<file path="src/rtl/mux_scan_sequencer_pkg.sv">
// Shared comparator-test definitions: scan FSM encoding and default mux geometry.
package mux_scan_sequencer_pkg;

    localparam int COMPTEST_NCH   = 16;
    localparam int COMPTEST_ADR_W = 4;
    localparam int COMPTEST_CNT_W = 8;

    typedef enum logic [2:0] {
        ST_IDLE,
        ST_SETTLE,
        ST_PULSE,
        ST_WAIT,
        ST_NEXT
    } scan_state_e;

endpackage

</file>
<file path="src/rtl/mux_scan_sequencer_mux_adr_gen.sv">
// Combinational target -> high/med/low mux address triple with a conflict flag.
module mux_adr_gen
    import mux_scan_sequencer_pkg::*;
#(
    parameter int NCH   = COMPTEST_NCH,
    parameter int ADR_W = COMPTEST_ADR_W
) (
    input  logic [ADR_W-1:0] target,
    output logic [ADR_W-1:0] high_adr,
    output logic [ADR_W-1:0] med_adr,
    output logic [ADR_W-1:0] low_adr,
    output logic             conflict
);

    localparam logic [ADR_W-1:0] LAST_ADR = ADR_W'(NCH - 1);

    // Out-of-range targets and any coincident pair (always the case for NCH < 3) are conflicts.
    always_comb begin
        high_adr = target;
        med_adr  = (target == LAST_ADR) ? '0 : target + ADR_W'(1);
        low_adr  = (target == '0) ? LAST_ADR : target - ADR_W'(1);
        conflict = (32'(target) >= 32'(NCH)) ||
                   (high_adr == med_adr) ||
                   (high_adr == low_adr) ||
                   (med_adr == low_adr);
    end

endmodule

</file>
<file path="src/rtl/mux_scan_sequencer.sv">
// Comparator-test pulse mux sequencer: per-channel settle, enable pulse, readout handshake.
module mux_scan_sequencer
    import mux_scan_sequencer_pkg::*;
#(
    parameter int NCH   = COMPTEST_NCH,
    parameter int ADR_W = COMPTEST_ADR_W,
    parameter int CNT_W = COMPTEST_CNT_W
) (
    input  logic             clock,
    input  logic             reset_n,
    input  logic             start,
    input  logic             abort,
    input  logic             single_mode,
    input  logic [ADR_W-1:0] single_adr,
    input  logic [CNT_W-1:0] n_pulses,
    input  logic [CNT_W-1:0] settle_cyc,
    input  logic [CNT_W-1:0] pulse_cyc,
    input  logic             readout_ack,
    output logic [ADR_W-1:0] high_adr,
    output logic [ADR_W-1:0] med_adr,
    output logic [ADR_W-1:0] low_adr,
    output logic             mux_en_req,
    output logic             pulse_strobe,
    output logic             busy,
    output logic             done,
    output logic             conflict_err,
    output logic [CNT_W-1:0] cur_pulse
);

    localparam logic [ADR_W-1:0] LAST_ADR = ADR_W'(NCH - 1);

    scan_state_e      state_q, state_d;
    logic [ADR_W-1:0] target_q, target_d;
    logic [CNT_W-1:0] cnt_q, cnt_d;
    logic [CNT_W-1:0] cur_pulse_q, cur_pulse_d;
    logic [CNT_W-1:0] n_cfg_q, n_cfg_d;
    logic [CNT_W-1:0] settle_cfg_q, settle_cfg_d;
    logic [CNT_W-1:0] pulse_cfg_q, pulse_cfg_d;
    logic             single_q, single_d;
    logic             mux_en_q, mux_en_d;
    logic             strobe_q, strobe_d;
    logic             busy_q, busy_d;
    logic             done_q, done_d;
    logic             err_q, err_d;
    logic [ADR_W-1:0] high_q, high_d;
    logic [ADR_W-1:0] med_q, med_d;
    logic [ADR_W-1:0] low_q, low_d;
    logic             adr_conflict_q, adr_conflict_d;
    logic [CNT_W:0]   next_pulse;
    logic [CNT_W-1:0] n_eff, settle_eff, pulse_eff;

    // Addresses are derived from the next target so they update together with SETTLE entry.
    mux_adr_gen #(
        .NCH   (NCH),
        .ADR_W (ADR_W)
    ) u_adr_gen (
        .target   (target_d),
        .high_adr (high_d),
        .med_adr  (med_d),
        .low_adr  (low_d),
        .conflict (adr_conflict_d)
    );

    assign n_eff      = (n_pulses == '0)   ? CNT_W'(1) : n_pulses;
    assign settle_eff = (settle_cyc == '0) ? CNT_W'(1) : settle_cyc;
    assign pulse_eff  = (pulse_cyc == '0)  ? CNT_W'(1) : pulse_cyc;

    always_comb begin
        state_d      = state_q;
        target_d     = target_q;
        cnt_d        = cnt_q;
        cur_pulse_d  = cur_pulse_q;
        n_cfg_d      = n_cfg_q;
        settle_cfg_d = settle_cfg_q;
        pulse_cfg_d  = pulse_cfg_q;
        single_d     = single_q;
        mux_en_d     = 1'b0;
        strobe_d     = 1'b0;
        done_d       = 1'b0;
        err_d        = err_q;
        next_pulse   = {1'b0, cur_pulse_q} + (CNT_W+1)'(1);

        case (state_q)
            ST_IDLE: begin
                if (start) begin
                    single_d     = single_mode;
                    n_cfg_d      = n_eff;
                    settle_cfg_d = settle_eff;
                    pulse_cfg_d  = pulse_eff;
                    target_d     = single_mode ? single_adr : '0;
                    cur_pulse_d  = '0;
                    cnt_d        = settle_eff;
                    err_d        = 1'b0;
                    state_d      = ST_SETTLE;
                end
            end
            ST_SETTLE: begin
                if (cnt_q <= CNT_W'(1)) begin
                    if (adr_conflict_q) begin
                        err_d   = 1'b1;
                        state_d = ST_NEXT;
                    end else begin
                        mux_en_d = 1'b1;
                        strobe_d = 1'b1;
                        cnt_d    = pulse_cfg_q;
                        state_d  = ST_PULSE;
                    end
                end else begin
                    cnt_d = cnt_q - CNT_W'(1);
                end
            end
            ST_PULSE: begin
                if (cnt_q <= CNT_W'(1)) begin
                    state_d = ST_WAIT;
                end else begin
                    cnt_d    = cnt_q - CNT_W'(1);
                    mux_en_d = 1'b1;
                end
            end
            ST_WAIT: begin
                if (readout_ack) begin
                    state_d = ST_NEXT;
                end
            end
            ST_NEXT: begin
                if (next_pulse < {1'b0, n_cfg_q}) begin
                    cur_pulse_d = next_pulse[CNT_W-1:0];
                    cnt_d       = settle_cfg_q;
                    state_d     = ST_SETTLE;
                end else begin
                    cur_pulse_d = '0;
                    if (single_q || (target_q == LAST_ADR)) begin
                        done_d  = 1'b1;
                        state_d = ST_IDLE;
                    end else begin
                        target_d = target_q + ADR_W'(1);
                        cnt_d    = settle_cfg_q;
                        state_d  = ST_SETTLE;
                    end
                end
            end
            default: state_d = ST_IDLE;
        endcase

        // Abort wins over start and ack; the addresses are left where they were.
        if (abort) begin
            state_d     = ST_IDLE;
            target_d    = target_q;
            cnt_d       = '0;
            cur_pulse_d = '0;
            mux_en_d    = 1'b0;
            strobe_d    = 1'b0;
            done_d      = 1'b0;
            err_d       = err_q;
        end

        busy_d = (state_d != ST_IDLE);
    end

    always_ff @(posedge clock or negedge reset_n) begin
        if (!reset_n) begin
            state_q        <= ST_IDLE;
            target_q       <= '0;
            cnt_q          <= '0;
            cur_pulse_q    <= '0;
            n_cfg_q        <= '0;
            settle_cfg_q   <= '0;
            pulse_cfg_q    <= '0;
            single_q       <= 1'b0;
            mux_en_q       <= 1'b0;
            strobe_q       <= 1'b0;
            busy_q         <= 1'b0;
            done_q         <= 1'b0;
            err_q          <= 1'b0;
            high_q         <= '0;
            med_q          <= '0;
            low_q          <= '0;
            adr_conflict_q <= 1'b0;
        end else begin
            state_q        <= state_d;
            target_q       <= target_d;
            cnt_q          <= cnt_d;
            cur_pulse_q    <= cur_pulse_d;
            n_cfg_q        <= n_cfg_d;
            settle_cfg_q   <= settle_cfg_d;
            pulse_cfg_q    <= pulse_cfg_d;
            single_q       <= single_d;
            mux_en_q       <= mux_en_d;
            strobe_q       <= strobe_d;
            busy_q         <= busy_d;
            done_q         <= done_d;
            err_q          <= err_d;
            high_q         <= high_d;
            med_q          <= med_d;
            low_q          <= low_d;
            adr_conflict_q <= adr_conflict_d;
        end
    end

    assign high_adr     = high_q;
    assign med_adr      = med_q;
    assign low_adr      = low_q;
    assign mux_en_req   = mux_en_q;
    assign pulse_strobe = strobe_q;
    assign busy         = busy_q;
    assign done         = done_q;
    assign conflict_err = err_q;
    assign cur_pulse    = cur_pulse_q;

endmodule

</file>
<file path="config.mk">
export PLATFORM = asap7
export DESIGN_NAME = mux_scan_sequencer
export DESIGN_NICKNAME = d
export VERILOG_FILES = /design/src/rtl/mux_scan_sequencer_pkg.sv /design/src/rtl/mux_scan_sequencer_mux_adr_gen.sv /design/src/rtl/mux_scan_sequencer.sv
export SDC_FILE = /design/constraint.sdc
export NUM_CORES = 1
export LEC_CHECK = 0
export BUFFER_PORTS_ARGS = -buffer_cell BUFx2_ASAP7_75t_R
export CORE_ASPECT_RATIO = 1.2
export CORE_MARGIN = 2.5
export CORE_UTILIZATION = 40
export CORNER = WC
export DETAILED_ROUTE_END_ITERATION = 16
export SLEW_MARGIN = 15
export SYNTH_ARGS = -nofsm -noshare
export SYNTH_HDL_FRONTEND = slang
export SYNTH_SLANG_ARGS = --single-unit
</file>
<file path="constraint.sdc">
# times in ps, capacitances in fF
create_clock -name clock -period 615 [get_ports clock]
set_input_delay 61.5 -clock clock [delete_from_list [all_inputs] [get_ports clock]]
set_output_delay 61.5 -clock clock [all_outputs]
set_load 10 [all_outputs]
</file>
# --- After elaboration in Yosys (flattened, before gate mapping) ---
# Index checks and enable logic that the tools add are counted.
totals:
  word_cells: 103
  regBits: 62
  output_inout_bits: 25
  in_bits: 34
classes:
  n_addsub: 5
  muxes: 47
  n_lt_le_gt_ge: 2
  eq_ne: 16
  bitwise: 1
  n_reduce_logical: 16
op_table:
  columns: ["cell", "n"]
  rows:
  - ["$mux 8", 13]
  - ["$pmux 8 s4", 1]
  - ["$mux 4", 7]
  - ["$logic_not 8->1", 3]
  - ["$mux 3", 6]
  - ["$pmux 8 s2", 1]
  - ["$mux 1", 15]
  - ["$pmux 3 s5", 1]
  - ["$eq 4x4->1", 3]
  - ["$reduce_and 5->1", 2]
  - ["$add 8x1->9 const B", 1]
  - ["$lt 9x8->1", 1]
  - ["$add 4x1->4 const B", 2]
  - ["$eq 4x4->1 const B", 2]
  - ["$le 8x1->1 const B", 1]
  - ["$ne 4x4->1 const B", 2]
  - ["$pmux 4 s2", 1]
  - ["$sub 8x1->8 const B", 1]
  - ["$eq 3x2->1 const B", 2]
  - ["$ne 2x2->1 const B", 3]
  - ["$ne 3x3->1 const B", 2]
  - ["$reduce_bool 3->1", 2]
  - ["$reduce_bool 5->1", 1]
  - ["$logic_not 4->1", 1]
  - ["other kinds (9)", 13]

# --- Depth between registers and ports, before layout ---
# Gate-level depths: netlist of run 1.
logic_depth:
  ltp_word: 11
  ltp_mapped: 13
  mapped_depth_nobuf: 11

# --- Cells and area by module ---
# From an unflattened synthesis of run 1, not the netlist that was laid out.
hier_totals:
  cells_unflattened: 412
  hier_area_um2: 55.623
by_module_without_submodules:
  columns: ["mod", "instances", "seq_area_each_um2", "cells_each", "area_per_inst_um2"]
  rows:
  - ["mux_scan_sequencer", 1, 25.019, 394, 53.917]
  - ["mux_adr_gen", 1, 0.000, 18, 1.706]

# --- Worst setup path before layout of run 1 ---
# Ideal clock, no wire load.
synth_path:
  path_type: "reg-to-reg"
  from: "register cur_pulse_q[0], in the netlist cur_pulse[0]"
  to: "register low_q[3], in the netlist low_adr[3]"
  arrival_ps: 640.8
  setup_slack_ps: -60.1
  required_ps: 580.7
  setup_ps: 34.3
  stages_incl_launch_ff: 13
  n_path_buf: 2
  synth_period_minus_slack_ps: 675.1
  path_cell_list: "DFFASRHQNx1 -> BUFx6f -> OR5x2 -> NOR2x1 -> XNOR2x2 -> AO221x1 -> AO21x2 -> AND2x4 -> OA21x2 -> AO21x1 -> BUFx6f -> OR3x1 -> XOR2x2"
synth_via:
  elab_chain_len: 7
  word_cells_on_any_way: 8
  classes_between: "2 x add/sub; 1 x order compare; 4 x mux; 1 x reduce/logical"
synth_lines:
  columns: ["element", "line_no", "source"]
  rows:
  - ["start, declared", "mux_scan_sequencer.sv:35", "logic [CNT_W-1:0] cur_pulse_q, cur_pulse_d;"]
  - ["start signal, assigned", "mux_scan_sequencer.sv:183", "cur_pulse_q <= cur_pulse_d;"]
  - ["$add 8x1->9 *", "mux_scan_sequencer.sv:81", "next_pulse = {1'b0, cur_pulse_q} + (CNT_W+1)'(1);"]
  - ["$lt 9x8->1 *", "mux_scan_sequencer.sv:126", "if (next_pulse < {1'b0, n_cfg_q}) begin"]
  - ["$mux 4 *", "mux_scan_sequencer.sv:126", null]
  - ["$pmux 4 s2 *", "mux_scan_sequencer.sv:83", "case (state_q)"]
  - ["$mux 4 *", "mux_scan_sequencer.sv:146", "if (abort) begin"]
  - ["named net high_d[1]", "mux_scan_sequencer.sv:45", "logic [ADR_W-1:0] high_q, high_d;"]
  - ["$sub 4x1->4 / $logic_not 4->1 (equally long branches)", "mux_scan_sequencer_mux_adr_gen.sv:21", "low_adr = (target == '0) ? LAST_ADR : target - ADR_W'(1);"]
  - ["$mux 4 *", "mux_scan_sequencer_mux_adr_gen.sv:21", null]
  - ["named net low_d[3]", "mux_scan_sequencer.sv:47", "logic [ADR_W-1:0] low_q, low_d;"]
  - ["end signal, assigned", "mux_scan_sequencer.sv:195", "low_q <= low_d;"]
  - ["end, declared", "mux_scan_sequencer.sv:47", null]
# The timed path passes the listed nets; every way through them passes the cells marked *.
# A chain may end at the register's enable or synchronous reset.

# --- Worst setup path in the final report of run 1 ---
layout_path:
  from: "register cur_pulse_q[3], in the netlist cur_pulse[3]"
  to: "register low_q[3], in the netlist low_adr[3]"
layout_via:
  elab_chain_len: 7
  word_cells_on_any_way: 8
  classes_between: "2 x add/sub; 1 x order compare; 4 x mux; 1 x reduce/logical"
layout_lines:
  columns: ["element", "line_no"]
  rows:
  - ["$add 8x1->9 *", "mux_scan_sequencer.sv:81"]
  - ["$lt 9x8->1 *", "mux_scan_sequencer.sv:126"]
  - ["$mux 4 *", "mux_scan_sequencer.sv:126"]
  - ["$pmux 4 s2 *", "mux_scan_sequencer.sv:83"]
  - ["$mux 4 *", "mux_scan_sequencer.sv:146"]
  - ["$sub 4x1->4 / $logic_not 4->1 (equally long branches)", "mux_scan_sequencer_mux_adr_gen.sv:21"]
  - ["$mux 4 *", "mux_scan_sequencer_mux_adr_gen.sv:21"]
  - ["named net low_d[3]", "mux_scan_sequencer.sv:47"]
# Marked as above.

==> results of run 1 <==
-- through the flow --
stage | setup WS, ps | hold WS, ps | utilization, % | area (sq um) | power, uW
2_1_floorplan | -54.2 | 33.3 | - | 53.9 | 342
3_3_place_gp | -17.8 | 84.2 | 48.5 | 60.4 | 372
3_5_place_dp | -18.3 | 84.5 | 48.5 | 60.4 | 373
4_1_cts | -10.6 | 0.0920 | 50.9 | 63.4 | 442
5_1_grt | -26.7 | 0.696 | 51.8 | 64.6 | 459
6_report | -14.6 | 7.04 | 51.8 | 64.6 | 443
-- worst paths after layout --
path	slack, ps	from	cells past startpoint	endpoint
max reg2reg	-15	cur_pulse[3]$_DFFE_PN0P_	11	low_adr[3]$_DFF_PN0_
min in group asynchronous	18	reset_n	2	low_adr[1]$_DFF_PN0_
max in group asynchronous	417	reset_n	3	done$_DFF_PN0_
min reg2reg	85	settle_cfg_q[0]$_DFFE_PN0P_	1	settle_cfg_q[0]$_DFFE_PN0P_
max	-15	cur_pulse[3]$_DFFE_PN0P_	11	low_adr[3]$_DFF_PN0_
min	7	settle_cyc[3]	2	settle_cfg_q[3]$_DFFE_PN0P_
-- area by class of cell --
class	instances	area [sq um]	share of cell area [%]
multi-input combinational	229	24.0	37.2
sequential	60	22.7	35.2
timing repair buffer	110	8.46	13.1
tap	90	2.62	4.06
tie	60	2.62	4.06
inverter	53	2.42	3.75
clock buffer	13	1.44	2.24
clock inverter	3	0.233	0.361
-- metal layers --
layer	wire length, um	vias to the layer above	part of all wire [%]
M7	0	-	0
M6	0	0	0
M5	57	0	5.0
M4	102	44	9.0
M3	555	185	49
M2	416	2140	37
M1	-	1509	-
-- registers in the layout, summed over array words and instances (netlist names), 4 cells and up --
name and count:
pulse_cfg_q 8, cur_pulse 8, settle_cfg_q 8, high_adr 4, n_cfg_q 8, low_adr 4, cnt_q 8
-- cells in the final DEF, fill, tap and decap left out, types with 9 or more instances in the layout --
cell type	n
BUFx2	94
DFFASRHQNx1	60
OA222x2	9
AND2x2	11
OR4x1	9
NOR2x1	31
AND3x1	11
TIEHIx1	60
OA21x2	19
OAI21x1	9
NAND2x1	13
AO21x1	40
BUFx3	15
INVx1	48
OR3x1	14
AOI21x1	9
BUFx4	9
OR2x2	9
-- kinds of logic (layout without fill, tap and decap cells) --
family / after synthesis / count (layout) / share of synthesized area [%]
buf+inv: 75 / 179 / 8.71
other cells: 1 / 60 / 0.0853
xor+xnor: 9 / 9 / 2.93
flops: 60 / 60 / 44.4
compound gates: 114 / 114 / 25.0
simple gates: 105 / 105 / 18.7
fa+ha+maj: 1 / 1 / 0.256
-- worst max-delay path: stages (launching register included) --
cell	delay (ps)
DFFASRHQNx1	100
BUFx3	39
OR4x1	64
XNOR2x1	37
OA211x2	54
AO221x1	47
AO21x2	50
AND2x4	38
OA21x2	36
AO21x1	37
OR3x1	48
XOR2x2	50
-- power by group --
part	internal, uW	total (uW)	switching, uW
Sequential	127	156	29.0
Clock	34.2	66.7	32.5
Combinational	99.6	221	121
-- repair_timing --
item                                   CTS  global route
pin swaps                                8            13
hold buffers                             8             9
endpoints found under the hold margin    8            13
setup buffers                            9             4
resized for setup                        5            10
setup endpoints to repair               16            18
==> results.json, run 1 <==
{
  "grt_overflow": 0,
  "tns_ps": -52.6,
  "yosysTopAreaCell": "DFFASRHQNx1",
  "p_leak_uw": 0.671,
  "cts-buffers-inserted": 9,
  "netlist.area_leader.share_pct": 44.4,
  "async_reset_ff_share_pct": 100,
  "place_congestion": 0.542,
  "hpwl_um": 858,
  "hold_viol_final": 0,
  "failed_checks": "setup timing",
  "cp.arrival_ps": 692,
  "rsz0062_at_grt": "true",
  "cts.path.max_buffers": 2,
  "dp.cells": 572,
  "synth_ff_type": "DFFASRHQNx1",
  "max_cap_viol_count": 0,
  "syn_area_sq_um": 51.2,
  "grt_pass1_wl_um": 1740,
  "fin_crit_sh_pct": 102,
  "initialDrtViolationCount": 110,
  "cts_sinks": 60,
  "wl_per_cell_um": 1.83,
  "grt-busiest-layer": "M2",
  "hold_path.class": "input port to flop",
  "drive_gt1_share_pct": 37.5,
  "period_needed_ps": 630,
  "worst_slew_pin_slew_ps": 215,
  "yosys_warnings": 1,
  "cp-end-kind": "flop",
  "relSlewSlack_pct": 32.8,
  "via_per_inst": 6.28,
  "core_sq_um": 125,
  "vdd_drop_max_v": 0.00297,
  "post_synth_most_frequent_cells": "DFFASRHQNx1 (60), INVx1 (50), AO21x1 (42), NOR2x1 (31), OA21x2 (19)",
  "firstDrtPassIters": 4,
  "clkLatencyLatePin_ps": 90,
  "yosysMostFrequentCell": "DFFASRHQNx1",
  "grt_pass1_vias": 3531,
  "track_usage_pct": 5.04,
  "synth-seq-cells": 60,
  "final-setup-viol-count": 10,
  "grt_start_max_net_pins": 45,
  "cp_max_fo": 4,
  "h-tree-depth": 3,
  "synth_cell_types": 41,
  "critPathLaunchType": "flop",
  "skew_ps": 6.65,
  "wl_um": 1130,
  "die_area_sq_um": 267,
  "setup_slack_ps": -14.6,
  "area.growth.synth_to_final_pct": 26.0,
  "final_max_slew_viol_count": 0,
  "pin_count": 59,
  "final_cells": 618,
  "power.density_nw_per_um2": 6860,
  "root_buffer": "BUFx4",
  "cp.required_ps": 677,
  "fmax_mhz": 1590,
  "status": "finished with violations",
  "nFillCells": 682,
  "grtUsagem2_pct": 10.4,
  "synth_seq_area_share_pct": 44.4,
  "grtUsagem3_pct": 9.89,
  "synthTopCellsByArea": "DFFASRHQNx1 (44%), AO21x1 (7.2%), NOR2x1 (5.3%), INVx1 (4.3%), OA21x2 (3.8%)",
  "die_h_um": 17.4,
  "syn_area_per_cell_sq_um": 0.140,
  "syn_inst": 365,
  "cts_tree": "done",
  "fp-row-count": 45,
  "nets": 557,
  "ant_nets": 0,
  "drc": 0,
  "use_m4_pct": 2.28,
  "port-buffer-count": 58,
  "vias": 3878,
  "critPathKind": "flop to flop",
  "start_util_pct": 41.1,
  "clkTransAtPathRegs_ps": 30,
  "die_width_um": 15.3,
  "antenna_cells": 0
}
Power figures use the tool's default switching activity.
==> run 2: changes to the inputs <==
--- a/config.mk
+++ b/config.mk
@@ -6,11 +6,15 @@
 export NUM_CORES = 1
 export LEC_CHECK = 0
 export BUFFER_PORTS_ARGS = -buffer_cell BUFx2_ASAP7_75t_R
+export CELL_PAD_IN_SITES_DETAIL_PLACEMENT = 0
+export CELL_PAD_IN_SITES_GLOBAL_PLACEMENT = 1
 export CORE_ASPECT_RATIO = 1.2
 export CORE_MARGIN = 2.5
 export CORE_UTILIZATION = 40
 export CORNER = WC
+export CTS_CLUSTER_DIAMETER = 50
 export DETAILED_ROUTE_END_ITERATION = 16
+export PLACE_DENSITY_LB_ADDON = 0.1
 export SLEW_MARGIN = 15
 export SYNTH_ARGS = -nofsm -noshare
 export SYNTH_HDL_FRONTEND = slang
==> results.json, run 2 (synthesis results as in run 1) <==
{
  "cp.arrival_ps": 697,
  "port-buffer-count": 58,
  "wl_um": 1140,
  "die_area_sq_um": 267,
  "sw_frac_of_total_pct": 41.1,
  "start_util_pct": 41.1,
  "final_max_slew_viol_count": 0,
  "multi_input_area_sq_um": 24.3,
  "via_per_inst": 6.26,
  "die_h_um": 17.4,
  "place_congestion": 0.546,
  "cts-buffers-inserted": 9,
  "utilization_pct": 51.7,
  "final-setup-viol-count": 5,
  "wl_m4_um": 106,
  "drive_gt1_share_pct": 37.3,
  "cts_sinks": 60,
  "whs_ps": 5.14,
  "seqPwrFrac_pct": 35.2,
  "period_needed_ps": 638,
  "track_usage_pct": 5.16,
  "area.growth.synth_to_final_pct": 25.9,
  "pin_count": 59,
  "failed_checks": "setup timing",
  "p_leak_uw": 0.659,
  "core_sq_um": 125,
  "vdd_drop_max_v": 0.00253,
  "fin_crit_sh_pct": 104,
  "finalInstanceArea_sq_um": 64.5,
  "cts.path.max_buffers": 2,
  "initialDrtViolationCount": 107,
  "hold_path.class": "input port to flop",
  "dpl-instance-area_sq_um": 60.5,
  "root_buffer": "BUFx4",
  "switching_power_uw": 182,
  "firstDrtPassIters": 4,
  "grt_pass1_wl_um": 1770,
  "fmax_mhz": 1570,
  "cp.required_ps": 674,
  "cts_tree": "done",
  "nets": 556,
  "share_comb_of_total_power_pct": 49.3,
  "worst_slew_pin_slew_ps": 222,
  "cp_max_fo": 4,
  "total_power_uw": 443,
  "wl_per_cell_um": 1.84,
  "die_width_um": 15.3,
  "wl_m2_um": 443,
  "final_cell_mix": "BUFx2 (97), DFFASRHQNx1 (60), TIEHIx1 (60)",
  "status": "finished with violations",
  "antenna_cells": 0,
  "h-tree-depth": 3,
  "critPathKind": "flop to flop",
  "max_cap_viol_count": 0,
  "skew_ps": 6.99,
  "fp-row-count": 45,
  "setup_slack_ps": -22.7,
  "hpwl_um": 868,
  "grt_pass1_vias": 3521,
  "pre_cts_ws_ps": -21.6,
  "clkLatencyLatePin_ps": 91,
  "hold_viol_final": 0,
  "clkPwrFrac_pct": 15.5,
  "grt_start_max_net_pins": 45,
  "ant_nets": 0,
  "intPower_uw": 260,
  "drc": 0,
  "clkTransAtPathRegs_ps": 30,
  "nFillCells": 698,
  "critPathLaunchType": "flop",
  "seqCellArea_sq_um": 22.7,
  "mostFrequentLayoutCell": "BUFx2",
  "relSlewSlack_pct": 30.6,
  "rsz0062_at_grt": "true",
  "m3_length_um": 537,
  "grt_overflow": 0,
  "vias": 3855,
  "cp-end-kind": "flop",
  "power.density_nw_per_um2": 6860
}
[run 2: cell count changes in the layout (fill, tap and decap cells not counted), sizes merged]
cell,previous run,this run
BUF,123,120
NAND2,14,15
[run 2: worst paths after layout]
check / start / slack [ps] / end / cells past startpoint
max: cur_pulse[0]$_DFFE_PN0P_ / -23 / low_adr[3]$_DFF_PN0_ / 11
min: settle_cyc[6] / 5 / settle_cfg_q[6]$_DFFE_PN0P_ / 2
max reg2reg: cur_pulse[0]$_DFFE_PN0P_ / -23 / low_adr[3]$_DFF_PN0_ / 11
min reg2reg: settle_cfg_q[0]$_DFFE_PN0P_ / 84 / settle_cfg_q[0]$_DFFE_PN0P_ / 1
max in group asynchronous: reset_n / 412 / busy$_DFF_PN0_ / 3
min in group asynchronous: reset_n / 20 / med_adr[2]$_DFF_PN0_ / 2
[run 2: layout make-up]
class,count,area share [%]
inverter,53,3.71
clock buffer,12,2.28
tap,90,4.07
tie,60,4.07
sequential,60,35.3
multi-input combinational,230,37.7
timing repair buffer,108,12.6
clock inverter,3,0.362
[run 2: power by group through the flow]
stage               clock, uW  combinational, uW  sequential, uW
finish                   68.8                218             156
global route             73.1                229             158
CTS                      70.1                217             156
detailed placement          0                215             158
global placement            0                214             158
floorplan                   0                191             151
[run 2: worst max-delay path, stage by stage, from the launching register on]
cell         delay, ps
DFFASRHQNx1        101
BUFx3               38
OR4x1               64
XNOR2x1             36
OA211x2             54
AO221x1             47
AO21x2              50
AND2x4              38
OA21x2              37
AO21x1              43
OR3x1               49
XOR2x2              49
[run 2: per-layer routing]
| metal | part of all wire [%] | track usage [%] | up-vias |
|---|---|---|---|
| M7 | 0 | 0 | - |
| M6 | 0 | 0 | 0 |
| M5 | 4.1 | 1.95 | 0 |
| M4 | 9.3 | 2.64 | 45 |
| M3 | 47 | 9.74 | 167 |
| M2 | 39 | 11.0 | 2137 |
| M1 | - | - | 1506 |
[run 2: timing repair]
action | in CTS | in global routing
setup buffers | 3 | 2
hold buffers | 13 | 8
setup endpoints to repair | 16 | 17
gates cloned | 0 | 1
pin swaps | 3 | 9
hold endpoints to repair | 13 | 8
gates resized for setup | 2 | 6
[run 2: through the flow]
stage / TNS, ps / instances
5_1_grt: -233 / 616
2_1_floorplan: -289 / 424
4_1_cts: -80.2 / 605
6_report: -55.3 / 616
3_5_place_dp: -104 / 574
3_3_place_gp: -30.9 / 574
==> run 3: changes to the inputs <==
--- a/config.mk
+++ b/config.mk
@@ -12,6 +12,7 @@
 export CORE_MARGIN = 2.5
 export CORE_UTILIZATION = 40
 export CORNER = WC
+export CTS_BUF_LIST = BUFx8_ASAP7_75t_R
 export CTS_CLUSTER_DIAMETER = 50
 export DETAILED_ROUTE_END_ITERATION = 16
 export PLACE_DENSITY_LB_ADDON = 0.1
==> results.json, run 3 (synthesis results as in run 1) <==
{
  "status": "finished with violations",
  "failed_checks": "setup timing",
  "firstDrtPassIters": 4,
  "max_cap_viol_count": 0,
  "place_congestion": 0.546,
  "hpwl_um": 868,
  "total_power_uw": 458,
  "worst_slew_pin_slew_ps": 221,
  "fin_crit_sh_pct": 104,
  "core_sq_um": 125,
  "crit_path_top_delay_cell": "DFFASRHQNx1",
  "wl_um": 1120,
  "power.density_nw_per_um2": 7190,
  "cp.required_ps": 657,
  "p_leak_uw": 0.661,
  "rsz0062_at_grt": "true",
  "nFillCells": 705,
  "grt_overflow": 0,
  "die_h_um": 17.4,
  "drive_gt1_share_pct": 34.6,
  "die_area_sq_um": 267,
  "crit_family": "compound AO/OA/AOI/OAI gates",
  "hold_path.class": "input port to asynchronous set/reset pin",
  "critPathKind": "flop to flop",
  "fmax_mhz": 1570,
  "cp_max_fo": 4,
  "cp_num_buf_inv": 1,
  "via_per_inst": 6.31,
  "final_max_slew_viol_count": 0,
  "multi_input_area_sq_um": 24.1,
  "fp-row-count": 45,
  "mostFrequentLayoutCell": "BUFx2",
  "setup_slack_ps": -22.5,
  "nets": 538,
  "cts-buffers-inserted": 9,
  "cp-end-kind": "flop",
  "critPathMaxStageDelay_ps": 98,
  "utilization_pct": 51.1,
  "hold_viol_final": 0,
  "grt_pass1_vias": 3486,
  "drc": 0,
  "root_buffer": "BUFx8",
  "pre_cts_ws_ps": -21.6,
  "ant_nets": 0,
  "clkTransAtPathRegs_ps": 21,
  "skew_ps": 4.62,
  "grt_start_max_net_pins": 45,
  "antenna_cells": 0,
  "die_width_um": 15.3,
  "port-buffer-count": 58,
  "area.growth.synth_to_final_pct": 24.3,
  "vias": 3776,
  "cp.arrival_ps": 680,
  "cts_sinks": 60,
  "track_usage_pct": 5.16,
  "path_cells": "BUFx3, OR4x1, XNOR2x1, OA211x2, AO221x1, AO21x2, AND2x4, OA21x2, AO21x1, OR3x1, XOR2x2",
  "wl_per_cell_um": 1.87,
  "relSlewSlack_pct": 30.8,
  "cts_tree": "done",
  "critPathLaunchType": "flop",
  "cts.path.max_buffers": 2,
  "initialDrtViolationCount": 86,
  "seqCellArea_sq_um": 22.7,
  "final_cell_mix": "BUFx2 (79), DFFASRHQNx1 (60), TIEHIx1 (60)",
  "pin_count": 59,
  "vdd_drop_max_v": 0.00280,
  "h-tree-depth": 3,
  "final-setup-viol-count": 15,
  "clkLatencyLatePin_ps": 75,
  "start_util_pct": 41.1,
  "period_needed_ps": 637,
  "grt_pass1_wl_um": 1770
}
-- run 3: cell count changes in the layout (fill, tap and decap cells not counted), moves of 2 or more --
cell	delta
BUFx6f	+2
BUFx8	+9
NAND2x2	-2
BUFx4	-9
BUFx2	-18
-- run 3: worst paths after layout --
path | start | end | cells after the start | slack, ps
setup / recovery | cur_pulse[0]$_DFFE_PN0P_ | low_adr[3]$_DFF_PN0_ | 11 | -22
hold / removal | reset_n | med_adr[2]$_DFF_PN0_ | 1 | 17
setup reg to reg | cur_pulse[0]$_DFFE_PN0P_ | low_adr[3]$_DFF_PN0_ | 11 | -22
hold reg to reg | settle_cfg_q[0]$_DFFE_PN0P_ | settle_cfg_q[0]$_DFFE_PN0P_ | 1 | 85
max in group asynchronous | reset_n | busy$_DFF_PN0_ | 2 | 421
min in group clock | n_pulses[1] | n_cfg_q[1]$_DFFE_PN0P_ | 2 | 18
-- run 3: area by class of cell --
cell class              count  area share (%)
well taps                  90            4.12
tie cells                  60            4.12
clock inverters             4           0.458
flip-flops and latches     60            35.7
multi-input cells         229            37.8
inverters                  53            3.75
repair buffers             91            11.0
clock buffers              11            3.02
-- run 3: worst reg2reg max path, delay by kind of cell (launching register included) --
family	cells	stage delay [ps]
AOI/OAI and AO/OA	5	230
and+or+nand+nor	3	153
DFF	1	98
xor gates and xnor gates	2	86
buffers and inverters	1	38
-- run 3: metrics by stage --
step / TNS [ps] / cell area, sq um / hold WS [ps] / instances
after global placement: -30.9 / 60.5 / 83.8 / 574
after CTS: -77.2 / 63.4 / 17.4 / 595
after detailed placement: -104 / 60.5 / 84.2 / 574
after global routing: -460 / 63.7 / 15.9 / 598
after floorplan: -289 / 53.9 / 33.3 / 424
final: -152 / 63.7 / 17.3 / 598
-- run 3: report_power, final --
part,total (uW),switching [uW],leakage (uW),internal [uW]
Clock,83.3,34.1,0.0405,49.2
Sequential,156,28.9,0.132,127
Combinational,219,120,0.489,98.2
Total,458,183,0.661,274
-- run 3: layer usage --
metal	GRT usage (%)	vias to the layer above	wire (um)
M7	0	-	0
M6	0	0	0
M5	2.01	0	45
M4	2.59	39	117
M3	9.81	180	534
M2	10.9	2089	418
M1	-	1468	-
-- run 3: repair_timing --
item / CTS / global route
setup buffers: 6 / 3
endpoints found under the setup margin: 16 / 20
resized for setup: 5 / 2
pin swaps: 5 / 9
hold buffers: 0 / 0
